**src/rtl/keypad_scan.sv**
```systemverilog
// 4x4 active-low keypad scanner: rotates a one-hot-low column strobe, assembles a
// 16-bit snapshot per sweep, debounces whole sweeps and reports single-key presses.
module keypad_scan #(
    parameter int unsigned SCAN_DIV = 50000,
    parameter int unsigned DEBOUNCE = 4
) (
    input  logic       CLK,
    input  logic       RST,
    input  logic [3:0] ROW,
    output logic [3:0] COL,
    output logic [3:0] KEY_CODE,
    output logic       KEY_VALID,
    output logic       KEY_HELD
);

    localparam int unsigned DW = $clog2(SCAN_DIV);
    localparam int unsigned SW = $clog2(DEBOUNCE + 1);
    localparam logic [DW-1:0] SLOT_LAST  = DW'(SCAN_DIV - 1);
    localparam logic [SW-1:0] STABLE_MAX = SW'(DEBOUNCE);

    typedef enum logic {
        IDLE,
        PRESSED
    } state_t;

    logic [DW-1:0] slot_cnt;
    logic [1:0]    col_idx;
    logic [15:0]   partial;
    logic [15:0]   prev_snap;
    logic [SW-1:0] stable_cnt;
    state_t        state;
    state_t        state_next;

    logic          tick;
    logic          sweep_end;
    logic [15:0]   snap;
    logic [SW-1:0] stable_cnt_next;
    logic          snap_stable;
    logic          one_hot;
    logic [3:0]    hot_idx;
    logic [3:0]    code_next;
    logic          valid_next;
    logic          held_next;

    assign tick      = (slot_cnt == SLOT_LAST);
    assign sweep_end = tick && (col_idx == 2'd3);
    assign COL       = ~(4'b0001 << col_idx);

    // The column-3 rows are folded in combinationally so the comparison sees the full sweep.
    assign snap = {~ROW, partial[11:0]};

    always_comb begin
        stable_cnt_next = SW'(1);
        if (snap == prev_snap) begin
            stable_cnt_next = (stable_cnt == STABLE_MAX) ? stable_cnt : stable_cnt + 1'b1;
        end
    end

    assign snap_stable = (stable_cnt_next == STABLE_MAX);
    assign one_hot     = (snap != '0) && ((snap & (snap - 16'd1)) == '0);

    always_comb begin
        hot_idx = '0;
        for (int unsigned i = 0; i < 16; i++) begin
            if (snap[i]) begin
                hot_idx = 4'(i);
            end
        end
    end

    always_ff @(posedge CLK) begin
        if (RST) begin
            slot_cnt   <= '0;
            col_idx    <= '0;
            partial    <= '0;
            prev_snap  <= '0;
            stable_cnt <= '0;
        end else begin
            slot_cnt <= tick ? '0 : slot_cnt + 1'b1;
            if (tick) begin
                partial[{col_idx, 2'b00} +: 4] <= ~ROW;
                col_idx                        <= col_idx + 2'd1;
            end
            if (sweep_end) begin
                prev_snap  <= snap;
                stable_cnt <= stable_cnt_next;
            end
        end
    end

    always_ff @(posedge CLK) begin
        if (RST) begin
            state     <= IDLE;
            KEY_CODE  <= '0;
            KEY_VALID <= 1'b0;
            KEY_HELD  <= 1'b0;
        end else begin
            state     <= state_next;
            KEY_CODE  <= code_next;
            KEY_VALID <= valid_next;
            KEY_HELD  <= held_next;
        end
    end

    always_comb begin
        state_next = state;
        code_next  = KEY_CODE;
        valid_next = 1'b0;
        held_next  = KEY_HELD;
        if (sweep_end && snap_stable) begin
            case (state)
                IDLE: begin
                    if (one_hot) begin
                        code_next  = hot_idx;
                        valid_next = 1'b1;
                        held_next  = 1'b1;
                        state_next = PRESSED;
                    end
                end
                PRESSED: begin
                    if (snap == '0) begin
                        held_next  = 1'b0;
                        state_next = IDLE;
                    end
                end
                default: state_next = IDLE;
            endcase
        end
    end

endmodule

```
**config.mk**
```make
export PLATFORM = asap7
export DESIGN_NAME = keypad_scan
export DESIGN_NICKNAME = d
export VERILOG_FILES = /design/src/rtl/keypad_scan.sv
export SDC_FILE = /design/constraint.sdc
export NUM_CORES = 1
export LEC_CHECK = 0
export BUFFER_PORTS_ARGS = -buffer_cell BUFx2_ASAP7_75t_R
export CAP_MARGIN = 20
export CORE_MARGIN = 1
export CORE_UTILIZATION = 26
export CORNER = TC
export DETAILED_ROUTE_END_ITERATION = 10
export SYNTH_ARGS = -nofsm -noshare
export SYNTH_HDL_FRONTEND = slang
export SYNTH_SLANG_ARGS = --single-unit
```
**constraint.sdc**
```tcl
# times in ps, capacitances in fF
create_clock -name CLK -period 440 [get_ports CLK]
set_input_delay 44 -clock CLK [delete_from_list [all_inputs] [get_ports CLK]]
set_output_delay 44 -clock CLK [all_outputs]
set_load 2 [all_outputs]
```
== Word-level counts from Yosys, hierarchy flattened ==
Cells that the tools add are included.
W data, S select, Z words.

* Reductions and logical operators: 10
* Bitwise logic cells: 5
* $add $sub $neg: 5
* Equality and inequality tests: 7
* Shift operators: 3
* Muxes and demuxes: 24

{| class="wikitable"
|+ Operators with widths
! kind !! count
|-
| $mux W4 || 14
|-
| $logic_not A16 Y1 || 2
|-
| $add A16 B1 Y16 const B || 1
|-
| $and A16 B16 Y16 || 1
|-
| $bwmux W16 || 1
|-
| $eq A16 B16 Y1 || 1
|-
| $eq A16 B16 Y1 const B || 1
|-
| $reduce_bool A16 Y1 || 1
|-
| $shift A4 B6 Y16 const A || 1
|-
| $shiftx A4 B6 Y16 || 1
|-
| $sub A16 B1 Y16 const B || 1
|-
| $not A4 Y4 || 2
|-
| $eq A3 B3 Y1 const B || 2
|-
| $mux W3 || 2
|-
| $neg A4 Y6 || 1
|-
| $reduce_and A3 Y1 || 2
|-
| $mux W1 || 5
|-
| $pmux W1 S2 || 2
|-
| $shl A1 B2 Y4 const A || 1
|-
| $add A3 B1 Y3 const B || 1
|-
| $logic_and A1 B1 Y1 || 3
|-
| $reduce_or A3 Y1 || 1
|-
| $add A2 B1 Y2 const B || 1
|-
| $eq A2 B2 Y1 const B || 1
|-
| other kinds (4) || 5
|}

* Logic and storage cells: 63
* Input bits: 6
* Register bits: 60

== Longest topological paths before layout ==
Gate-level depths: netlist of the first run.

* Depth in word-level cells: 15
* Mapped depth: 8
* Depth with buffers taken out: 6

== Least setup slack after synthesis of the first run ==
Ideal clock, no wire load.

* Path kind: reg-to-reg
* Start: reg slot_cnt[0]
* End: reg slot_cnt[15]
* Arrival: 327.6 ps
* Cell stages (with the launch flop): 7
* Buffers on the path: 0
* Path slack: 95.1 ps
* Data required time: 422.6 ps
* Cells stage by stage: DFFHQNx1 -> OR5x2 -> OR5x1 -> OR4x1 -> OR3x1 -> XOR2x2 -> AND2x2

* Longest elaborated chain between the ends: 2
* Elaborated cells on any way between the ends: 3
* Classes of those cells: add/sub: 1; eq/ne: 1; reduce/logical: 1

{| class="wikitable"
|+ RTL lines
! item !! line !! text
|-
| start: declaration || 26 || <nowiki>logic [DW-1:0] slot_cnt;</nowiki>
|-
| start signal: assignment || 79 || <nowiki>slot_cnt <= tick ? '0 : slot_cnt + 1'b1;</nowiki>
|-
| parallel branches: the longest is 2 deep, another holds $add A16 B1 Y16 || - ||
|}

Several ways; the timed one is not identified.
A chain may end at the register's enable or synchronous reset.

== Final worst setup path of the first run ==
* Start: reg slot_cnt[0]
* End: reg prev_snap[2]

* Longest elaborated chain between the ends: 2

{| class="wikitable"
|+ RTL lines
! item !! line !! text
|-
| $eq A16 B16 Y1 || 45 || <nowiki>assign tick = (slot_cnt == SLOT_LAST);</nowiki>
|-
| $logic_and A1 B1 Y1 || 46 || <nowiki>assign sweep_end = tick && (col_idx == 2'd3);</nowiki>
|-
| end signal: assignment || 85 || <nowiki>prev_snap <= snap;</nowiki>
|-
| end: declaration || 29 || <nowiki>logic [15:0] prev_snap;</nowiki>
|}

No other way between the ends.

==> results.md, run 1 <==
- Critical path type: flip-flop to flip-flop
- Fraction of registers with async set/reset: 0
- Count of different cell masters after synthesis: 36
- DR WL/cell: around 1.9 µm
- Max FO, Critical Path: 24
- Fmax: approximately 2600 MHz
- Setup-failing EPs final: 0
- Power Density: roughly 5300 nW/µm²
- Post-DP HPWL: roughly 660 µm
- Dominant synthesized flop cell: DFFHQNx1
- Area grow syn2layout: 8.67%
- Worst hold path type: input port to flip-flop
- Die area: roughly 230 µm²
- Mean Syn Cell Area: around 0.13 µm²
- Routability cong.: 0.580
- Slew margin rel.: 0.602
- Status: complete, no violations
- Vias in the first global route: roughly 2,900
- Total track usage: 0.0476
- DR vias/cell: ~6.8
- # DRC: 0
- Top Usage Layer GRT: M2
- Area of placed instances: just under 50 µm²
- Register area share after synthesis: 0.359
- Reg2reg start: slot_cnt[0]
- Filler instances: around 740
- Worst-Margin Slew: about 130 ps
- Tcrit/Tclk final: 0.877
- # diodes: 0
- # Max-Cap Violations: 0
- Top delay family on crit path: simple AND/OR/NAND/NOR gates
- DRT Wirelength: 875 µm
- Worst setup EP type: flip-flop
- Cell Rows: between 40 and 50
- CTS Buffer Depth: 2
- Die Span X: between 15 and 20 µm
- TritonCTS Sinks: 56
- DR vias: 3,115
- Required @ worst endpoint: 498 ps
- Final instance area: slightly below 50 µm²
- Post-cts resize count: 0
- Ys Warns: 1
- Skew-Pair Late Insertion Delay: 61 ps
- Min Clock Period, post-route: just under 400 ps
- DR pass1 iterations: 3
- Synthesized area: ~45 µm²
- Fin Clk Skew: between 4 and 5 ps
- # IOs: 16
- RSZ-0062 raised after global routing: false
- CTS tree: built
- H-Tree Depth: 2
- Mapped Nets: around 360
- M3 usage: 0.0868
- Critical path buffer and inverter count: 1
- Cts-stage hold buffer count: 1
- Final Max Tran Viols: 0
- Max VDD drop: 1.75 mV
- Setup TNS: 0 ps
- Iter 0 DRT Violations: ~120
- CTS Buf Count: 5
- Layout Utilization: 0.289
- Startpoint Class: flip-flop
- GRT overflow: 0
- Cell Chain, Critical Path: OR4x2 > OR5x1 > OR3x1 > BUFx6f > OR2x2 > OA211x2
- Worst Hold Launch: RST
- Die H: between 15 and 20 µm
- Routed Antenna Nets: 0
- Crit path DAT: 444 ps
- Flops & latches, synth: 56
- Crit-path slowest cell: DFFHQNx1
- Fin. Hold Viols: 0
- Initial core utilization: 0.266
- Core Area: 171 µm²
- First-pass GRT wire length: roughly 1.4 mm
- # Post-CTS Setup Buffers: 0
- CTS root buf: BUFx4
- Crit path launch: slot_cnt[0]
- Slowest stage delay, CP: 74 ps
- Share of layout cells above drive strength 1: 0.341
- PortBufs: 15
- Final Net Count: roughly 370
- Global routing usage on M4: 0.0143
- LEAKAGE: between 40 and 50 nW
- M2 GRT Util: 0.119
- Clk slew on worst S/H paths: 31 ps
- Largest net degree at the start of global routing: 25
- Mapped Cells: roughly 360
## power by group
group          internal, W  switching, W  total [W]
logic           0.00000620    0.00000869  0.0000149
registers         0.000150    0.00000102   0.000151
clock network    0.0000470     0.0000502  0.0000972
total             0.000203     0.0000599   0.000263
## metrics by stage
| stage | setup slack [ps] | power [W] | cells | hold slack [ps] |
|---|---|---|---|---|
| after global routing | 41.5 | 0.000270 | 460 | 14.9 |
| after detailed placement | 61.1 | 0.000173 | 451 | 59.0 |
| after CTS | 56.9 | 0.000265 | 460 | 14.8 |
| after global placement | 66.8 | 0.000173 | 451 | 59.1 |
| final | 54.0 | 0.000263 | 460 | 16.1 |
| after floorplan | 95.1 | 0.000170 | 356 | 56.6 |
## cells in the final DEF (no fill, tap or decap), drive strengths merged, types with 2 or more instances in the layout
| cell | n |
|---|---|
| OR3 | 17 |
| NAND3 | 2 |
| OR4 | 9 |
| OA21 | 11 |
| OAI21 | 6 |
| AND5 | 5 |
| OAI22 | 2 |
| OR2 | 12 |
| INV | 34 |
| AO221 | 3 |
| AND2 | 14 |
| NOR2 | 8 |
| NAND2 | 47 |
| AND4 | 6 |
| XNOR2 | 4 |
| MAJ | 3 |
| AOI211 | 3 |
| AOI21 | 3 |
| AO21 | 9 |
| OR5 | 6 |
| AO32 | 5 |
| XOR2 | 8 |
| DFFHQN | 56 |
| BUF | 30 |
| AND3 | 17 |
| OA211 | 36 |
| AO22 | 4 |
## worst paths after layout
path | endpoint | slack (ps) | depth (start not counted)
max | prev_snap[2] | 54 | 6
min | stable_cnt[2] | 16 | 3
min reg2reg | KEY_CODE[0] | 59 | 1
max reg2reg | prev_snap[2] | 54 | 6
## cell families after synthesis
| group | after synthesis | synth area share |
|---|---|---|
| AND/OR/NAND/NOR | 144 | 0.295 |
| flip-flops | 56 | 0.359 |
| AO/OA/AOI/OAI | 85 | 0.223 |
| XOR/XNOR | 12 | 0.0424 |
| buffers and inverters | 56 | 0.0719 |
| adder cells (fa/ha/maj) | 3 | 0.00866 |
## per-layer routing
layer | wire length, µm | vias up
M1 | - | 1277
M2 | 402 | 1705
M3 | 395 | 124
M4 | 60 | 9
M5 | 16 | 0
M6 | 0 | 0
M7 | 0 | -
## cell type report
type,count,area [µm²],share of cell area
clock inverters,1,0.102,0.00207
repair buffers,23,1.84,0.0372
flip-flops and latches,56,16.3,0.331
inverters,33,1.44,0.0292
clock buffers,7,1.02,0.0207
multi-input cells,244,25.8,0.523
well taps,96,2.80,0.0567
## worst register-to-register path, delay by kind of cell, from the launching register on
kind	cells	stage delay [ps]
DFF	1	74
and+or+nand+nor	4	225
buffers and inverters	1	51
AOI/OAI and AO/OA	1	34
## synthesized netlist by cell type, types with 5 or more instances
cell	n	share of area
OAI21x1	6	0.015
NAND2x1	47	0.091
OR2x2	12	0.023
DFFHQNx1	56	0.36
OR4x1	7	0.016
INVx1	33	0.032
AND2x2	14	0.027
AND3x1	17	0.033
AND5x1	5	0.013
OR5x1	5	0.013
OA211x2	36	0.092
XOR2x2	8	0.028
OR3x1	17	0.033
OA21x2	11	0.025
NOR2x1	8	0.015
AND4x1	6	0.013
AO21x1	9	0.017
BUFx2	19	0.030
AO32x1	5	0.013
## registers in the layout, summed over array words and instances, names as in the netlist
register	flops
KEY_CODE	4
KEY_HELD	1
KEY_VALID	1
col_idx	2
partial	12
prev_snap	16
slot_cnt	16
stable_cnt	3
state	1
Power figures use the tool's default switching activity.
==> inputs of run 2 (changes only) <==
--- a/config.mk
+++ b/config.mk
@@ -11,6 +11,8 @@
 export CORE_UTILIZATION = 26
 export CORNER = TC
 export DETAILED_ROUTE_END_ITERATION = 10
+export MAX_ROUTING_LAYER = M5
+export PLACE_DENSITY = 0.49
 export SYNTH_ARGS = -nofsm -noshare
 export SYNTH_HDL_FRONTEND = slang
 export SYNTH_SLANG_ARGS = --single-unit
==> run 2 against run 1 <==
Core utilization fell by 0.38 points. Combinational power barely moved. Wire length up 6.5%. First-iteration DRC count down 37%. Final cell count fell by 0.65%. Clock power down 26%. Final area down 1.3%. Global-route usage increased by 1.6 points. Maximum frequency is 4.8% higher. Critical endpoint is now prev_snap[3]. Highest routed layer unchanged.
==> results.md, run 2 (synthesis results as in run 1) <==
- Status: complete, no violations
- Worst hold path type: input port to flip-flop
- Cell Rows: 48 (unchanged)
- Die Span X: 15.2 µm (unchanged)
- Tcrit/Tclk final: 0.837 (-0.0402)
- Setup-failing EPs final: 0 (unchanged)
- Worst-Margin Slew: 102 ps (-25.4 ps)
- Die area: 232 µm² (unchanged)
- Critical path type: flip-flop to flip-flop
- RSZ-0062 raised after global routing: false
- CTS tree: built
- Area grow syn2layout: 7.25%
- LEAKAGE: 46.1 nW (-2.5%)
- Die H: 15.2 µm (unchanged)
- Final Max Tran Viols: 0 (unchanged)
- Power, Total: 0.000239 W (-9.4%)
- Skew-Pair Late Insertion Delay: 61 ps (about the same)
- GRT overflow: 0 (unchanged)
- Total track usage: 0.0640 (+0.0164)
- # Max-Cap Violations: 0 (unchanged)
- Area of placed instances: 48.0 µm² (-0.36%)
- Setup TNS: 0 ps (unchanged)
- Post-cts resize count: 0 (unchanged)
- Power Density: 4900 nW/µm² (-8.2%)
- Worst setup EP type: flip-flop
- DR WL/cell: 2.04 µm (+7.2%)
- DR vias: 3,202 (+2.8%)
- CTS root buf: BUFx4
- DR vias/cell: 7.01 (+3.5%)
- Slew margin rel.: 0.681 (+0.0794)
- Most frequent cells in the layout: DFFHQNx1, NAND2x1, OA211x2, INVx1
- Share of layout cells above drive strength 1: 0.335 (-0.00548)
- Routability cong.: 0.588 (+1.3%)
- Cts-stage hold buffer count: 0 (-1)
- Post-DP HPWL: 685 µm (+3.5%)
- Core Area: 171 µm² (unchanged)
- Initial core utilization: 0.266 (unchanged)
- CTS Buffer Depth: 2 (unchanged)
- Startpoint Class: flip-flop
- Vias in the first global route: 2,643 (-7.4%)
- WHS: 17.7 ps (+1.63 ps)
- DR pass1 iterations: 3 (unchanged)
- First-pass GRT wire length: 1.42 mm (about the same)
- CTS Buf Count: 5 (unchanged)
- # DRC: 0 (unchanged)
- Min Clock Period, post-route: 368 ps (-17.7 ps)
- TritonCTS Sinks: 56 (unchanged)
- Clk slew on worst S/H paths: 30 ps (about the same)
- # Post-CTS Setup Buffers: 0 (unchanged)
- Crit path DAT: 428 ps (-16 ps)
- Routed Antenna Nets: 0 (unchanged)
- R2R Setup Slk: 72 ps (+18 ps)
- Max VDD drop: 1.16 mV (-34%)
- Fmax: 2720 MHz (+4.8%)
- Largest net degree at the start of global routing: 31 (+24%)
- Worst Hold Launch: RST
- DRT Wirelength: 932 µm (+6.5%)
- Final instance area: 48.7 µm² (-1.3%)
- Required @ worst endpoint: 500 ps (+2 ps)
- H-Tree Depth: 2 (unchanged)
- Commonest non-fill, non-tap cell in the layout: DFFHQNx1
- # IOs: 16 (unchanged)
- Crit path launch: slot_cnt[0]
- # diodes: 0 (unchanged)
- PortBufs: 15 (unchanged)
- Reg2reg start: slot_cnt[0]
- Iter 0 DRT Violations: 75 (-37%)
- Fin Clk Skew: 4.35 ps (-0.165 ps)
- Final Net Count: 367 (-0.54%)
- Fin. Hold Viols: 0 (unchanged)
- Largest regs: prev_snap: 16 flops, slot_cnt: 16 flops, partial: 12 flops
- Max FO, Critical Path: 30 (+25%)
-- run 2: cell count changes in the layout (fill, tap and decap cells not counted) --
cell | before | now
BUFx3 | 6 | 4
INVx5 | 1 | 0
INVx3 | 0 | 2
BUFx24 | 1 | 0
BUFx2 | 17 | 16
-- run 2: layout make-up --
type	instances	area, µm²
fillers	781	122
flip-flops and latches	56	16.3
well taps	96	2.80
clock buffers	5	0.510
clock inverters	2	0.146
multi-input cells	244	25.8
inverters	33	1.44
repair buffers	21	1.66
-- run 2: critical path, cell delays in order, from the launching register on --
cell and delay (ps):
DFFHQNx1 73, OR4x2 54, OR5x1 63, OR3x1 55, BUFx6f 36, OR2x2 35
OA211x2 35
-- run 2: path summary, 6_finish.rpt --
check	depth (start not counted)	to
setup / recovery	6	prev_snap[3]
hold / removal	3	stable_cnt[2]
setup reg to reg	6	prev_snap[3]
hold reg to reg	1	KEY_CODE[0]
-- run 2: layer usage --
metal	wire [µm]	track usage	vias to the layer above	part of all wire
M1	-	-	1272	-
M2	448	0.128	1822	0.48
M3	418	0.0867	97	0.45
M4	49	0.0136	11	0.053
M5	15	0.0130	0	0.016
M6	0	-	0	0
M7	0	-	-	0
-- run 2: through the flow --
step,worst slack [ps],instances,util
final,71.7,457,0.285
after global routing,63.3,457,0.285
after CTS,76.6,456,0.285
after detailed placement,79.0,449,0.281
after global placement,82.1,449,0.281
after floorplan,95.1,356,-
-- run 2: where the power goes --
| part | internal (W) | total (W) | leakage, nW | switching, W |
|---|---|---|---|---|
| Combinational | 0.00000619 | 0.0000150 | 33.1 | 0.00000878 |
| Clock | 0.0000228 | 0.0000724 | 0.750 | 0.0000495 |
| Sequential | 0.000150 | 0.000151 | 12.3 | 0.00000102 |
==> inputs of run 3 (changes only) <==
==> constraint.sdc (replaced) <==
# times in ps, capacitances in fF
create_clock -name CLK -period 350 [get_ports CLK]
set_input_delay 35 -clock CLK [delete_from_list [all_inputs] [get_ports CLK]]
set_output_delay 35 -clock CLK [all_outputs]
set_load 2 [all_outputs]
==> run 3 against run 2 <==
Combinational power rose by 42%. Wire length fell by 0.21%. Core utilization rose by 1.1 points. Maximum frequency rose by 8.0%. Die area did not move. Sequential power rose by 25%. Power rose by 31%. Final area rose by 4.0%. First-iteration DRC count fell by 6.7%. Flip-flop and latch count did not move. Critical endpoint is now KEY_CODE[1].
==> results.md, run 3 (synthesis results as in run 1) <==
- R2R Setup Slk: 9 ps (-63 ps)
- Slew margin rel.: 0.703 (+0.0220)
- # Post-CTS Setup Buffers: 0 (unchanged)
- First-pass GRT wire length: 1.47 mm (+3.3%)
- Setup-failing EPs final: 0 (unchanged)
- Share of layout cells above drive strength 1: 0.374 (+0.0392)
- DR pass1 iterations: 4 (+1)
- WHS Path Cells: 3 (unchanged)
- Core Area: 171 µm² (unchanged)
- RSZ-0062 raised after global routing: false
- Skew-Pair Late Insertion Delay: 63 ps (+3 ps)
- Cell Rows: 48 (unchanged)
- Placed insts: 469 (+4.5%)
- Worst R2R Path Depth: 6 (unchanged)
- Min Clock Period, post-route: 341 ps (-27.3 ps)
- Setup TNS: 0 ps (unchanged)
- Iter 0 DRT Violations: 70 (-6.7%)
- Power Density: 6170 nW/µm² (+26%)
- Fin. Hold Viols: 0 (unchanged)
- Worst setup EP type: flip-flop
- Clk slew on worst S/H paths: 34 ps (+4 ps)
- Total track usage: 0.0650 (+0.000948)
- FF-to-FF End: KEY_CODE[1]
- Post-DP HPWL: 718 µm (+4.9%)
- CTS Buf Count: 5 (unchanged)
- # DRC: 0 (unchanged)
- Filler instances: 798 (+2.2%)
- DR vias: 3,221 (+0.59%)
- Tcrit/Tclk final: 0.974 (+0.137)
- Startpoint Class: flip-flop
- # IOs: 16 (unchanged)
- CTS tree: built
- TritonCTS Sinks: 56 (unchanged)
- CTS root buf: BUFx4
- Commonest non-fill, non-tap cell in the layout: DFFHQNx1
- Critical path type: flip-flop to flip-flop
- Max FO, Critical Path: 5 (-83%)
- Most frequent cells in the layout: DFFHQNx1, NAND2x1, OA211x2, INVx1, BUFx3
- Crit path DAT: 401 ps (-26 ps)
- Die H: 15.2 µm (unchanged)
- Area grow syn2layout: 11.6%
- Fin Clk Skew: 5.67 ps (+1.32 ps)
- Routed Antenna Nets: 0 (unchanged)
- Die area: 232 µm² (unchanged)
- Critical Path Sink: KEY_CODE[1]
- PortBufs: 15 (unchanged)
- WHS: 3.68 ps (-14.0 ps)
- # Max-Cap Violations: 0 (unchanged)
- Crit path launch: slot_cnt[3]
- CTS Buffer Depth: 2 (unchanged)
- Routability cong.: 0.633 (+7.7%)
- Vias in the first global route: 2,864 (+8.4%)
- Final Max Tran Viols: 0 (unchanged)
- Status: complete, no violations
- H-Tree Depth: 2 (unchanged)
- Largest regs: prev_snap: 16 flops, slot_cnt: 16 flops, partial: 12 flops
- Max VDD drop: 1.92 mV (+66%)
- Initial core utilization: 0.266 (unchanged)
- Required @ worst endpoint: 410 ps (-89 ps)
- DRT Wirelength: 930 µm (-0.21%)
- Die Span X: 15.2 µm (unchanged)
- DR vias/cell: 6.74 (-3.8%)
- Fmax: 2930 MHz (+8.0%)
- Largest net degree at the start of global routing: 29 (-6.5%)
- Final Net Count: 387 (+5.4%)
- # diodes: 0 (unchanged)
- FF/Latch Area: 16.3 µm² (unchanged)
- DR WL/cell: 1.95 µm (-4.6%)
- GRT overflow: 0 (unchanged)
- Reg2reg start: slot_cnt[3]
- Area of the multi-input gates: 25.9 µm² (about the same)
- Worst-Margin Slew: 94.9 ps (-7.05 ps)
- Worst hold path type: input port to flip-flop
- LEAKAGE: 50.1 nW (+8.7%)
- Post-route insts no fill: 478 (+4.6%)
## run 3: changes by cell type in the layout (fill, tap and decap cells not counted)
cell / change
INVx6: +2
OR3x1: -1
INVx5: +1
BUFx3: +20
INVx3: -2
OR3x2: +1
## run 3: final cells by class
type,count,area share
clock inverter,3,0.00662
clock buffer,5,0.0101
sequential,56,0.322
multi-input combinational,244,0.510
inverter,33,0.0285
tap,96,0.0552
timing repair buffer,41,0.0673
## run 3: worst min path at each step
stage	start	endpoint	slack (ps)
after floorplan	RST	col_idx[1]	56
after global placement	KEY_CODE[0]	KEY_CODE[0]	60
after detailed placement	KEY_CODE[0]	KEY_CODE[0]	61
after CTS	RST	col_idx[1]	4
after global routing	RST	col_idx[1]	2
final	RST	stable_cnt[2]	4
## run 3: layer usage
metal	vias to the layer above	wire length, µm	track usage
M1	1313	-	-
M2	1756	451	0.128
M3	142	409	0.0906
M4	10	51	0.0112
M5	0	18	0.0139
M6	0	0	-
M7	-	0	-
## run 3: repair_timing
item	in CTS	in global routing
resized for setup	0	1
hold endpoints to repair	4	0
hold buffers	1	0
setup endpoints to repair	0	2
## run 3: metrics by stage
| stage | worst slack [ps] | utilization | power [W] | cell area (µm²) |
|---|---|---|---|---|
| 4_1_cts | 2.73 | 0.297 | 0.000315 | 50.7 |
| 3_3_place_gp | 10.6 | 0.291 | 0.000219 | 49.7 |
| 5_1_grt | 1.13 | 0.297 | 0.000321 | 50.7 |
| 2_1_floorplan | 5.08 | - | 0.000214 | 45.4 |
| 6_report | 9.05 | 0.297 | 0.000313 | 50.7 |
| 3_5_place_dp | 8.41 | 0.291 | 0.000219 | 49.7 |
## run 3: worst max-delay path, stage by stage (launching register included)
cell	delay, ps
DFFHQNx1	64
OR4x2	53
OR5x1	63
OR2x2	32
OR4x1	42
OR5x1	48
OA211x2	36
## run 3: power by group
| part | internal (W) | switching, W | leakage [nW] |
|---|---|---|---|
| clock | 0.0000323 | 0.0000698 | 1.03 |
| sequential | 0.000189 | 0.000000676 | 12.3 |
| combinational | 0.00000945 | 0.0000119 | 36.8 |
